--- config.mk ---
export PLATFORM = asap7
export DESIGN_NAME = bin_to_7seg_scan
export DESIGN_NICKNAME = d
export VERILOG_FILES = /design/src/rtl/bin_to_7seg_scan.sv
export SDC_FILE = /design/constraint.sdc
export NUM_CORES = 1
export LEC_CHECK = 0
export BUFFER_PORTS_ARGS = -buffer_cell BUFx3_ASAP7_75t_R
export CORE_MARGIN = 1.5
export CORE_UTILIZATION = 60
export CORNER = TC
export CTS_CLUSTER_DIAMETER = 5
export CTS_CLUSTER_SIZE = 40
export DETAILED_ROUTE_END_ITERATION = 8
export PLACE_DENSITY_LB_ADDON = 0.12
export SLEW_MARGIN = 25
export SYNTH_ARGS = -nofsm -noshare
export SYNTH_HDL_FRONTEND = slang
export SYNTH_SLANG_ARGS = --single-unit
--- constraint.sdc ---
# times in ps, capacitances in fF
create_clock -name CLK -period 690 [get_ports CLK]
set_clock_uncertainty 5 [all_clocks]
set_input_delay 69 -clock CLK [delete_from_list [all_inputs] [get_ports CLK]]
set_output_delay 69 -clock CLK [all_outputs]
set_load 0.5 [all_outputs]
--- src/rtl/bin_to_7seg_scan.sv ---
// Prescaled up/down counter -> sequential double-dabble BCD converter -> multiplexed 7-seg scanner.
// Define SEG7_LZB_EN to blank leading zero digits; undefined drives every digit.
module bin_to_7seg_scan #(
  parameter int unsigned WIDTH    = 8,
  parameter int unsigned DIGITS   = 3,
  parameter int unsigned PRESCALE = 3000000,
  parameter int unsigned SCAN_DIV = 50000
) (
  input  logic              CLK,
  input  logic              RSTn,
  input  logic              UP,
  input  logic              PAUSE,
  output logic              OVF,
  output logic [9:0]        LEDout,
  output logic [6:0]        SEG7OUT,
  output logic [DIGITS-1:0] SEG7COM
);

  localparam int unsigned PW = (PRESCALE > 0) ? $clog2(PRESCALE + 1) : 1;
  localparam int unsigned DW = (SCAN_DIV > 1) ? $clog2(SCAN_DIV) : 1;
  localparam int unsigned IW = (DIGITS > 1) ? $clog2(DIGITS) : 1;
  localparam int unsigned CW = (WIDTH > 1) ? $clog2(WIDTH) : 1;
  localparam int unsigned BW = 4 * DIGITS;

  localparam logic [PW-1:0]    PRE_LAST   = PW'(PRESCALE);
  localparam logic [DW-1:0]    DWELL_LAST = DW'(SCAN_DIV - 1);
  localparam logic [IW-1:0]    IDX_LAST   = IW'(DIGITS - 1);
  localparam logic [CW-1:0]    SH_LAST    = CW'(WIDTH - 1);
  localparam logic [WIDTH-1:0] CNT_MAX    = '1;

  localparam logic [1:0] IDLE  = 2'd0;
  localparam logic [1:0] SHIFT = 2'd1;
  localparam logic [1:0] DONE  = 2'd2;

  function automatic logic [3:0] dabble(input logic [3:0] n);
    return (n >= 4'd5) ? n + 4'd3 : n;
  endfunction

  function automatic logic [6:0] seg7(input logic [3:0] d);
    logic [6:0] s;
    case (d)
      4'd0:    s = 7'b1000000;
      4'd1:    s = 7'b1111001;
      4'd2:    s = 7'b0100100;
      4'd3:    s = 7'b0110000;
      4'd4:    s = 7'b0011001;
      4'd5:    s = 7'b0010010;
      4'd6:    s = 7'b0000010;
      4'd7:    s = 7'b1111000;
      4'd8:    s = 7'b0000000;
      4'd9:    s = 7'b0010000;
      default: s = 7'b0111111;
    endcase
    return s;
  endfunction

  // ---------------- prescaler and counter ----------------
  logic [PW-1:0]    pre_q, pre_d;
  logic             tick;
  logic [WIDTH-1:0] cnt_q, cnt_d;
  logic             ovf_q, ovf_d;

  assign tick = (pre_q == PRE_LAST);

  always_comb begin
    pre_d = tick ? '0 : pre_q + PW'(1);
    cnt_d = cnt_q;
    ovf_d = 1'b0;
    if (tick && !PAUSE) begin
      if (UP) begin
        cnt_d = cnt_q + WIDTH'(1);
        ovf_d = (cnt_q == CNT_MAX);
      end else begin
        cnt_d = cnt_q - WIDTH'(1);
        ovf_d = (cnt_q == '0);
      end
    end
  end

  always_ff @(posedge CLK or negedge RSTn) begin
    if (!RSTn) begin
      pre_q <= '0;
      cnt_q <= '0;
      ovf_q <= 1'b0;
    end else begin
      pre_q <= pre_d;
      cnt_q <= cnt_d;
      ovf_q <= ovf_d;
    end
  end

  assign OVF = ovf_q;

  if (WIDTH >= 10) begin : g_led_trunc
    assign LEDout = cnt_q[9:0];
  end else begin : g_led_ext
    assign LEDout = {{(10 - WIDTH){1'b0}}, cnt_q};
  end

  // ---------------- binary to BCD converter ----------------
  logic [1:0]       state_q, state_d;
  logic [WIDTH-1:0] sh_q, sh_d;
  logic [WIDTH-1:0] conv_q, conv_d;
  logic [WIDTH-1:0] last_q, last_d;
  logic [CW-1:0]    shcnt_q, shcnt_d;
  logic [BW-1:0]    bcd_q, bcd_d;
  logic [BW-1:0]    disp_q, disp_d;
  logic [3:0]       adj;
  logic             carry;

  always_comb begin
    state_d = state_q;
    sh_d    = sh_q;
    conv_d  = conv_q;
    last_d  = last_q;
    shcnt_d = shcnt_q;
    bcd_d   = bcd_q;
    disp_d  = disp_q;
    adj     = '0;
    carry   = 1'b0;
    case (state_q)
      IDLE: begin
        if (cnt_q != last_q) begin
          sh_d    = cnt_q;
          conv_d  = cnt_q;
          bcd_d   = '0;
          shcnt_d = '0;
          state_d = SHIFT;
        end
      end
      SHIFT: begin
        // Adjust each nibble then shift left, rippling each nibble's MSB into the next.
        carry = sh_q[WIDTH-1];
        for (int i = 0; i < DIGITS; i++) begin
          adj              = dabble(bcd_q[i*4 +: 4]);
          bcd_d[i*4 +: 4]  = {adj[2:0], carry};
          carry            = adj[3];
        end
        sh_d    = sh_q << 1;
        shcnt_d = shcnt_q + CW'(1);
        if (shcnt_q == SH_LAST) state_d = DONE;
      end
      DONE: begin
        disp_d  = bcd_q;
        last_d  = conv_q;
        state_d = IDLE;
      end
      default: state_d = IDLE;
    endcase
  end

  always_ff @(posedge CLK or negedge RSTn) begin
    if (!RSTn) begin
      state_q <= IDLE;
      sh_q    <= '0;
      conv_q  <= '0;
      last_q  <= '0;
      shcnt_q <= '0;
      bcd_q   <= '0;
      disp_q  <= '0;
    end else begin
      state_q <= state_d;
      sh_q    <= sh_d;
      conv_q  <= conv_d;
      last_q  <= last_d;
      shcnt_q <= shcnt_d;
      bcd_q   <= bcd_d;
      disp_q  <= disp_d;
    end
  end

  // ---------------- digit scanner ----------------
  logic [DW-1:0] dwell_q, dwell_d;
  logic [IW-1:0] scan_q, scan_d;
  logic [3:0]    nib_sel;

  always_comb begin
    dwell_d = dwell_q + DW'(1);
    scan_d  = scan_q;
    if (dwell_q == DWELL_LAST) begin
      dwell_d = '0;
      scan_d  = (scan_q == IDX_LAST) ? '0 : scan_q + IW'(1);
    end
  end

  always_ff @(posedge CLK or negedge RSTn) begin
    if (!RSTn) begin
      dwell_q <= '0;
      scan_q  <= '0;
    end else begin
      dwell_q <= dwell_d;
      scan_q  <= scan_d;
    end
  end

  // COM and SEG both decode the same scan index, so they switch together.
  always_comb begin
    nib_sel = '0;
    SEG7COM = '0;
    for (int i = 0; i < DIGITS; i++) begin
      SEG7COM[i] = (scan_q == IW'(i));
      if (scan_q == IW'(i)) nib_sel = disp_q[i*4 +: 4];
    end
  end

`ifdef SEG7_LZB_EN
  logic [DIGITS-1:0] blank;
  logic              upper_zero;
  logic              blank_sel;

  always_comb begin
    upper_zero = 1'b1;
    blank      = '0;
    blank_sel  = 1'b0;
    for (int i = DIGITS - 1; i >= 0; i--) begin
      if (disp_q[i*4 +: 4] != 4'd0) upper_zero = 1'b0;
      blank[i] = upper_zero && (i != 0);
    end
    for (int i = 0; i < DIGITS; i++) begin
      if (scan_q == IW'(i)) blank_sel = blank[i];
    end
    SEG7OUT = blank_sel ? 7'b1111111 : seg7(nib_sel);
  end
`else
  always_comb begin
    SEG7OUT = seg7(nib_sel);
  end
`endif

endmodule

==> impl_metrics.toml, run 1 <==
[place]
post-place-ws_ps = 292.5
place_hpwl_um = 928.5
dpl_cell_area_sq_um = 86.14
place_congestion = 0.5314
port_buffers = 22

[critical_path]
critPathCaptureType = "primary output"
cp.required_ps = 616
start_kind = "register"
critPathKind = "register to primary output"
path_cells = "INVx1, NOR2x2, AO32x1, AND3x1, OR4x1, BUFx3"
cp_top_family = "simple AND/OR/NAND/NOR gates"
cp_slowest_cell = "DFFASRHQNx1"
crit_buf_inv = 2
critPathMaxStageDelay_ps = 98
crit_fanout = 11
cp.arrival_ps = 400

[drt]
wl_um = 1287
viasPerCell = 7.031
first_iter_violations = 87
dr.pass1.iters = 3
ant_nets = 0
num_vias = 5006
m4_length_um = 102
wl_m2_um = 479
drc = 0
wl_m3_um = 680
wire_per_inst_um = 1.808

[yosys]
syn_avg_cell_area_sq_um = 0.1546
synth_cell_types = 37
async_reset_ff_frac = 1.000
yosysTopAreaCell = "DFFASRHQNx1"
synthFlopType = "DFFASRHQNx1"
synth.most_common_cell = "DFFASRHQNx1"
netlist_instances = 514
yosysTopAreaCellShare = 0.4864
yosysSeqAreaShare = 0.4864
synth_area_leaders = "DFFASRHQNx1 49%, XOR2x2 4.2%, AOI21x1 4.0%"
netlist_area_sq_um = 79.49
synthTopCellsByCount = "102 x DFFASRHQNx1, 42 x INVx1, 32 x NAND2x1"
ys_warn_count = 1
ys_seq_elements = 102

[clocking]
cts_max_level = 3
cts_resized = 0
clk_pin_slew_ps = 30
clock_path_buffers = 2
clkLatencyLatePin_ps = 68
clkSinkCount = 102
numCtsBuffers = 9
tritoncts = "done"
cts_root_buffer = "BUFx4"

[floorplan]
start_util = 0.6123
io_pins = 25
num_rows = 42
die-area_sq_um = 210.5
dieWidth_um = 14.51
core-area_sq_um = 129.8
die_h_um = 14.51

[cells_and_area]
final_nets = 628
multi_input_area_sq_um = 36.63
drive_above_1_share = 0.2389
antenna_cells = 0
regArea_sq_um = 38.67
nFillCells = 659
synthToLayoutAreaGrowth_pct = 11.13
post-route-cell-area_sq_um = 88.34

[power_and_ir_drop]
leakage_nw = 59.72
peakVddDrop_uv = 2443
p_per_area_mw_per_mm2 = 6478

[global_route]
overflow = 0
grt_pass1_vias = 4565
grt_usage = 0.07699
grt_pass1_wl_um = 2140
grt_max_degree = 73

[job]
maxCapViolCount = 0

[sta]
relSlewSlack = 0.4881
fin_setup_tns_ps = 0
max_freq_ghz = 2.112
setup_slack_ps = 216.4
whs_ps = 16.41
worst_pin_slew_ps = 163.8
rsz0062_at_grt = "no"
fin_crit_sh = 0.6863
hold_viol_final = 0
fin_crit_ps = 473.6
setup_viol = 0
slew_viol_final = 0

[status]
status = "completed"

[worst_hold_path]
hold_path_class = "primary input to asynchronous set/reset pin"
==> repair_timing <==
item | 4_1_cts | 5_1_grt
setup buffers | 0 | 0
hold buffers | 0 | 1
endpoints found under the hold margin | 0 | 5
==> placed cells by master (no fill, tap or decap), types with 4 or more instances in the layout <==
| master | netlist | layout |
|---|---|---|
| NAND2x1 | 32 | 32 |
| INVx1 | 42 | 42 |
| AND3x1 | 31 | 31 |
| OAI21x1 | 19 | 19 |
| TIEHIx1 | 1 | 102 |
| AND2x2 | 25 | 25 |
| OR4x1 | 18 | 18 |
| XNOR2x2 | 16 | 16 |
| BUFx4 | 0 | 9 |
| AO21x1 | 23 | 23 |
| AOI21x1 | 27 | 27 |
| DFFASRHQNx1 | 102 | 102 |
| OR2x2 | 5 | 5 |
| XOR2x2 | 21 | 21 |
| OR3x1 | 27 | 27 |
| OR5x1 | 4 | 4 |
| AO22x1 | 4 | 4 |
| OA21x2 | 24 | 24 |
| AND4x1 | 10 | 10 |
| OA211x2 | 10 | 10 |
| AO32x1 | 7 | 7 |
| BUFx3 | 1 | 23 |
| NOR2x1 | 11 | 11 |
| AOI211x1 | 7 | 7 |
==> worst paths after layout <==
kind	from	end	slack, ps	cells after the start
max in group asynchronous	RSTn	dwell_q[14]$_DFF_PN0_	510	5
hold reg to reg	sh_q[7]$_DFFE_PN0P_	bcd_q[0]$_DFFE_PN0P_	51	1
min in group CLK	PAUSE	cnt_q[1]$_DFFE_PN0P_	26	3
setup reg to reg	state_q[0]$_DFFE_PN0P_	bcd_q[1]$_DFFE_PN0P_	317	4
setup / recovery	scan_q[1]$_DFFE_PN0P_	SEG7OUT[3]	216	6
hold / removal	RSTn	dwell_q[4]$_DFF_PN0_	16	2
==> area by class of cell <==
| class | count | share of cell area |
|---|---|---|
| Multi-Input combinational cell | 338 | 0.4146 |
| Tie cell | 104 | 0.05149 |
| Tap cell | 84 | 0.02773 |
| Clock buffer | 11 | 0.01205 |
| Clock inverter | 5 | 0.004786 |
| Timing Repair Buffer | 26 | 0.03086 |
| Sequential cell | 102 | 0.4377 |
| Inverter | 42 | 0.02080 |
==> sequential cells by signal, indices dropped and copies added (netlist names) <==
name / flops
scan_q: 2
sh_q: 8
cnt_q: 8
last_q: 8
bcd_q: 12
conv_q: 8
OVF: 1
pre_q: 22
shcnt_q: 3
disp_q: 12
dwell_q: 16
state_q: 2
==> per-layer routing <==
layer	vias to the layer above	share of wire	GRT usage
M5	0	0.019	0.02495
M1	1894	-	-
M6	0	0	0
M3	244	0.53	0.1590
M2	2841	0.37	0.1746
M4	27	0.079	0.01746
M7	-	0	0
==> power breakdown <==
group / switching [mW] / internal [mW]
clock network: 0.0578 / 0.0300
registers: 0.0493 / 0.201
logic: 0.116 / 0.119
total: 0.223 / 0.350
==> stage by stage <==
step | utilization | total power, mW | cells
6_report | 0.6805 | 0.5722 | 712
5_1_grt | 0.6805 | 0.5943 | 712
4_1_cts | 0.6750 | 0.5721 | 709
3_5_place_dp | 0.6635 | 0.4870 | 693
3_3_place_gp | 0.6635 | 0.4833 | 693
2_1_floorplan | - | 0.4523 | 616
==> cells by family (layout without fill, tap and decap cells) <==
logic type / after synthesis / count (layout) / share of synthesized area
and+or+nand+nor: 175 / 175 / 0.2049
AOI/OAI and AO/OA: 125 / 125 / 0.1787
DFF: 102 / 102 / 0.4864
buffers and inverters: 72 / 84 / 0.05172
xor gates and xnor gates: 37 / 37 / 0.07465
other: 2 / 104 / 0.001101
adders and majority gates: 1 / 1 / 0.002568
Power figures use the tool's default switching activity.
==> run 2: changes to the inputs <==
Settings changed: ABC_AREA set to 1, CORE_UTILIZATION 60 to 56.
Clock period 690 ps to 380 ps, I/O delays scaled along.
==> impl_metrics.toml, run 2 <==
[cells_and_area]
nFillCells = 865
final_nets = 767
regArea_sq_um = 38.67
top_regs = "pre_q: 22 flops, dwell_q: 16 flops"
synthToLayoutAreaGrowth_pct = 12.59
largest_reg_flops = 22
drive_above_1_share = 0.1851
multi_input_area_sq_um = 45.08
regMostFlops = "pre_q"
antenna_cells = 0
final-instance-count-excl-fill = 859
final_cell_mix = "102 x DFFASRHQNx1, 102 x TIEHIx1, 83 x INVx1, 73 x NOR2x1, 64 x NAND2x1"

[yosys]
synth_area_leaders = "DFFASRHQNx1 43%, OAI21x1 7.9%, XOR2x2 7.2%"
netlist_instances = 629
ys_seq_elements = 102
ys_warn_count = 1
async_reset_ff_frac = 1.000
yosysTopAreaCellShare = 0.4347
synthTopCellsByCount = "102 x DFFASRHQNx1, 85 x INVx1, 73 x NOR2x1"
synthFlopType = "DFFASRHQNx1"
synth_cell_types = 27
netlist_area_sq_um = 88.95
yosysSeqAreaShare = 0.4347
syn_avg_cell_area_sq_um = 0.1414
yosysTopAreaCell = "DFFASRHQNx1"
synth.most_common_cell = "DFFASRHQNx1"

[floorplan]
die_h_um = 15.60
core-area_sq_um = 156.3
io_pins = 25
dieWidth_um = 15.60
die-area_sq_um = 243.5
num_rows = 46
start_util = 0.5692

[clocking]
clkLatencyLatePin_ps = 69
cts_root_buffer = "BUFx4"
clk_pin_slew_ps = 30
clock_path_buffers = 2
clkSinkCount = 102
cts_max_level = 3
numCtsBuffers = 9
tritoncts = "done"

[critical_path]
critPathKind = "register to primary output"
cp.required_ps = 337
reg2reg_slack_ps = 61
path_cells = "BUFx3, NOR2x2, AOI211x1, NAND2x1, AOI21x1, INVx1, NAND2x1, BUFx3"
start_kind = "register"
cp_slowest_cell = "DFFASRHQNx1"
crit_fanout = 7
cp.arrival_ps = 323
critPathMaxStageDelay_ps = 71
critPathCaptureType = "primary output"

[power_and_ir_drop]
internal-power_mw = 0.6060
p_per_area_mw_per_mm2 = 10190
leakage_nw = 68.02
switching_share = 0.4062
p_switching_mw = 0.4146
peakVddDrop_uv = 3580
clockPowerShare = 0.181
p_seq_frac = 0.388
p_comb_frac = 0.431

[global_route]
grt_max_degree = 83
grt_pass1_vias = 5237
grt_usage = 0.07694
grt_pass1_wl_um = 2513
overflow = 0

[drt]
wire_per_inst_um = 1.740
first_iter_violations = 181
num_vias = 5746
dr.pass1.iters = 3
viasPerCell = 6.689
wl_um = 1495
drc = 0
ant_nets = 0

[sta]
max_freq_ghz = 2.735
hold_viol_final = 0
worst_pin_slew_ps = 217.9
relSlewSlack = 0.3192
setup_viol = 0
fin_crit_sh = 0.9624
fin_crit_ps = 365.7
slew_viol_final = 0
setup_slack_ps = 14.31

[place]
port_buffers = 22
post-place-ws_ps = 44.63
place_congestion = 0.5609
place_hpwl_um = 1095
placedCellCount = 832

[worst_hold_path]
hold_path_class = "primary input to register"

[status]
status = "completed"

[job]
maxCapViolCount = 0
run 2: cell types whose count changed after synthesis, moves of 10 or more:
cell and change:
AO21x1 +17, AOI21x1 -14, INVx1 +43, NAND2x1 +33
NAND3x1 +18, NOR2x1 +62, OA211x2 -10, OA21x2 -17
OAI21x1 +41, OR3x1 -16, OR4x1 -17, XNOR2x2 -11
XOR2x2 +19
run 2: cell families after synthesis:
logic type	share of synthesized area
flip-flops	0.4347
AO/OA/AOI/OAI	0.1601
XOR/XNOR	0.08113
adder cells (fa/ha/maj)	0.002295
buffers and inverters	0.05983
other	0.0009834
AND/OR/NAND/NOR	0.2609
run 2: routing by layer:
| metal | wire [um] | vias to the layer above | GRT usage |
|---|---|---|---|
| M1 | - | 2170 | - |
| M2 | 611 | 3298 | 0.1870 |
| M3 | 760 | 258 | 0.1520 |
| M4 | 104 | 20 | 0.02148 |
| M5 | 18 | 0 | 0.01544 |
| M6 | 0 | 0 | 0 |
| M7 | 0 | - | 0 |
run 2: per-stage QoR:
step                hold WS (ps)    util  cell area (sq um)  TNS (ps)  power, mW
CTS                        2.350  0.6369              99.52         0      1.018
detailed placement         40.25  0.6221              97.22         0     0.8370
global placement           40.86  0.6221              97.22         0     0.8261
global route               7.222  0.6409              100.2   -0.7239      1.066
finish                     11.76  0.6409              100.2         0      1.021
floorplan                  11.84       -              93.41         0     0.7594
run 2: power groups by stage:
stage,clock network (mW),logic [mW],registers [mW]
after floorplan,0,0.371,0.389
after global placement,0,0.424,0.402
after detailed placement,0,0.433,0.404
after CTS,0.188,0.434,0.396
after global routing,0.198,0.466,0.402
final,0.185,0.440,0.396
run 2: critical path, delay by kind of cell (launching register included):
kind / cells / cell delay [ps]
DFF: 1 / 71
and+or+nand+nor: 3 / 67
buffers and inverters: 3 / 61
AOI/OAI and AO/OA: 2 / 56
run 2: layout make-up:
| cell class | count | area share |
|---|---|---|
| Clock buffer | 11 | 0.01325 |
| Tap cell | 92 | 0.02679 |
| Tie cell | 104 | 0.04542 |
| Inverter | 86 | 0.03814 |
| Sequential cell | 102 | 0.3861 |
| Multi-Input combinational cell | 419 | 0.4501 |
| Timing Repair Buffer | 40 | 0.03538 |
| Clock inverter | 5 | 0.004804 |
run 2: path summary, 6_finish.rpt:
check                                      start                    end  cells past startpoint
setup reg to reg            cnt_q[2]$_DFFE_PN0P_    sh_q[3]$_DFFE_PN0P_                      7
min in group asynchronous                   RSTn  disp_q[7]$_DFFE_PN0P_                      5
setup / recovery           scan_q[0]$_DFFE_PN0P_             SEG7OUT[1]                      8
hold reg to reg            conv_q[4]$_DFFE_PN0P_  last_q[4]$_DFFE_PN0P_                      1
hold / removal                             PAUSE          OVF$_DFF_PN0_                      3
max in group asynchronous                   RSTn  dwell_q[12]$_DFF_PN0_                      5
run 2: timing repair:
action,in CTS,in global routing
gates resized for setup,1,4
setup endpoints to repair,7,7
endpoints found under the hold margin,28,5
setup buffers,3,3
cloned,0,0
pin swaps,0,7
hold buffers,3,2
==> run 3: changes to the inputs <==
Settings changed: CORE_UTILIZATION 56 to 39, REMOVE_ABC_BUFFERS set to 1.
==> impl_metrics.toml, run 3 (synthesis gave the netlist of run 2 again) <==
[critical_path]
critPathCaptureType = "primary output"
cp.arrival_ps = 323
crit_fanout = 6
timing.rr.end = "conv_q[4]$_DFFE_PN0P_"
r2r_start = "cnt_q[0]$_DFFE_PN0P_"
reg2reg_depth = 8
reg2reg_slack_ps = 58
start_kind = "register"
cp.required_ps = 337
critPathKind = "register to primary output"

[clocking]
clkLatencyLatePin_ps = 68
clkSinkCount = 102
cts_root_buffer = "BUFx4"
cts_max_level = 3
clk_pin_slew_ps = 28
tritoncts = "done"
clock_path_buffers = 2
numCtsBuffers = 9

[sta]
slew_viol_final = 0
fin_crit_ps = 365.8
relSlewSlack = 0.4800
hold_viol_final = 0
worst_pin_slew_ps = 166.4
setup_slack_ps = 14.23
setup_viol = 0
fin_crit_sh = 0.9625
max_freq_ghz = 2.734

[drt]
num_vias = 5556
drc = 0
dr.pass1.iters = 3
wire_per_inst_um = 1.749
wl_um = 1539
ant_nets = 0
first_iter_violations = 90
viasPerCell = 6.314

[cells_and_area]
final_nets = 771
top_regs = "pre_q: 22 flops, dwell_q: 16 flops"
final_cell_mix = "102 x DFFASRHQNx1, 102 x TIEHIx1, 84 x INVx1, 73 x NOR2x1, 64 x NAND2x1"
drive_above_1_share = 0.1857
synthToLayoutAreaGrowth_pct = 13.21
nFillCells = 1148
largest_reg_flops = 22
regMostFlops = "pre_q"
antenna_cells = 0

[status]
status = "completed"

[floorplan]
start_util = 0.3976
io_pins = 25
dieWidth_um = 18.10
core-area_sq_um = 223.7
num_rows = 55
die-area_sq_um = 327.7
die_h_um = 18.10

[power_and_ir_drop]
p_per_area_mw_per_mm2 = 10050
p_total_mw = 1.012
peakVddDrop_uv = 4179
leakage_nw = 68.24

[global_route]
grt_max_degree = 68
grt_usage = 0.05913
grt_pass1_vias = 5222
grt_pass1_wl_um = 2553
overflow = 0

[worst_hold_path]
hold_path_class = "primary input to asynchronous set/reset pin"

[job]
maxCapViolCount = 0

[place]
place_hpwl_um = 1116
place_congestion = 0.5386
post-place-ws_ps = 41.21
port_buffers = 22
-- run 3: cell count changes in the layout (fill, tap and decap cells not counted), sizes merged --
cell / previous run / this run
BUF: 51 / 55
INV: 91 / 90
-- run 3: worst max-delay path by stage --
stage,cells after the start,start,endpoint,slack (ps)
floorplan,6,state_q[1]$_DFFE_PN0P_,sh_q[1]$_DFFE_PN0P_,-86
finish,8,scan_q[1]$_DFFE_PN0P_,SEG7OUT[4],14
detailed placement,7,scan_q[0]$_DFFE_PN0P_,SEG7OUT[2],41
global route,7,scan_q[0]$_DFFE_PN0P_,SEG7OUT[2],-0.5
CTS,8,scan_q[0]$_DFFE_PN0P_,SEG7OUT[2],2
global placement,7,scan_q[0]$_DFFE_PN0P_,SEG7OUT[1],50
-- run 3: per-layer routing --
metal,wire (um),share of wire,GRT usage
M2,664,0.43,0.1404
M3,771,0.50,0.1198
M4,85,0.055,0.01861
M5,17,0.011,0.009526
M6,0,0,0
M7,0,0,0
-- run 3: worst max-delay path: stages, from the launching register on --
cell and delay (ps):
DFFASRHQNx1 67, BUFx3 28, AND2x2 29, NAND2x1 12, NAND3x1 23, INVx1 19
AO21x2 40, NAND3x1 17, BUFx3 20
-- run 3: cell type report --
type / instances / area [sq um] / area share
multi-input cells: 419 / 44.95 / 0.4464
flip-flops and latches: 102 / 38.67 / 0.3840
tie cells: 104 / 4.549 / 0.04517
repair buffers: 44 / 3.966 / 0.03938
inverters: 86 / 3.805 / 0.03779
well taps: 110 / 3.208 / 0.03185
clock buffers: 11 / 1.166 / 0.01158
clock inverters: 4 / 0.3937 / 0.003909
-- run 3: through the flow --
| stage | hold WS [ps] | instance area, sq um | instances | TNS, ps | utilization |
|---|---|---|---|---|---|
| after detailed placement | 48.02 | 97.92 | 852 | 0 | 0.4377 |
| after global routing | 6.387 | 100.7 | 880 | -0.8235 | 0.4501 |
| final | 8.513 | 100.7 | 880 | 0 | 0.4501 |
| after floorplan | 11.84 | 91.88 | 711 | -1268 | - |
| after global placement | 47.19 | 97.92 | 852 | 0 | 0.4377 |
| after CTS | 6.838 | 100.3 | 876 | 0 | 0.4482 |
-- run 3: power by group --
| group | internal (mW) | leakage, nW | switching (mW) |
|---|---|---|---|
| clock | 0.0605 | 1.87 | 0.111 |
| sequential | 0.328 | 15.9 | 0.0677 |
| combinational | 0.213 | 50.5 | 0.232 |
-- run 3: what timing repair did --
| action | 4_1_cts | 5_1_grt |
|---|---|---|
| pin swaps | 1 | 6 |
| endpoints found under the setup margin | 7 | 7 |
| hold buffers | 4 | 0 |
| gates resized for setup | 0 | 3 |
| endpoints found under the hold margin | 43 | 0 |
| setup buffers | 5 | 4 |
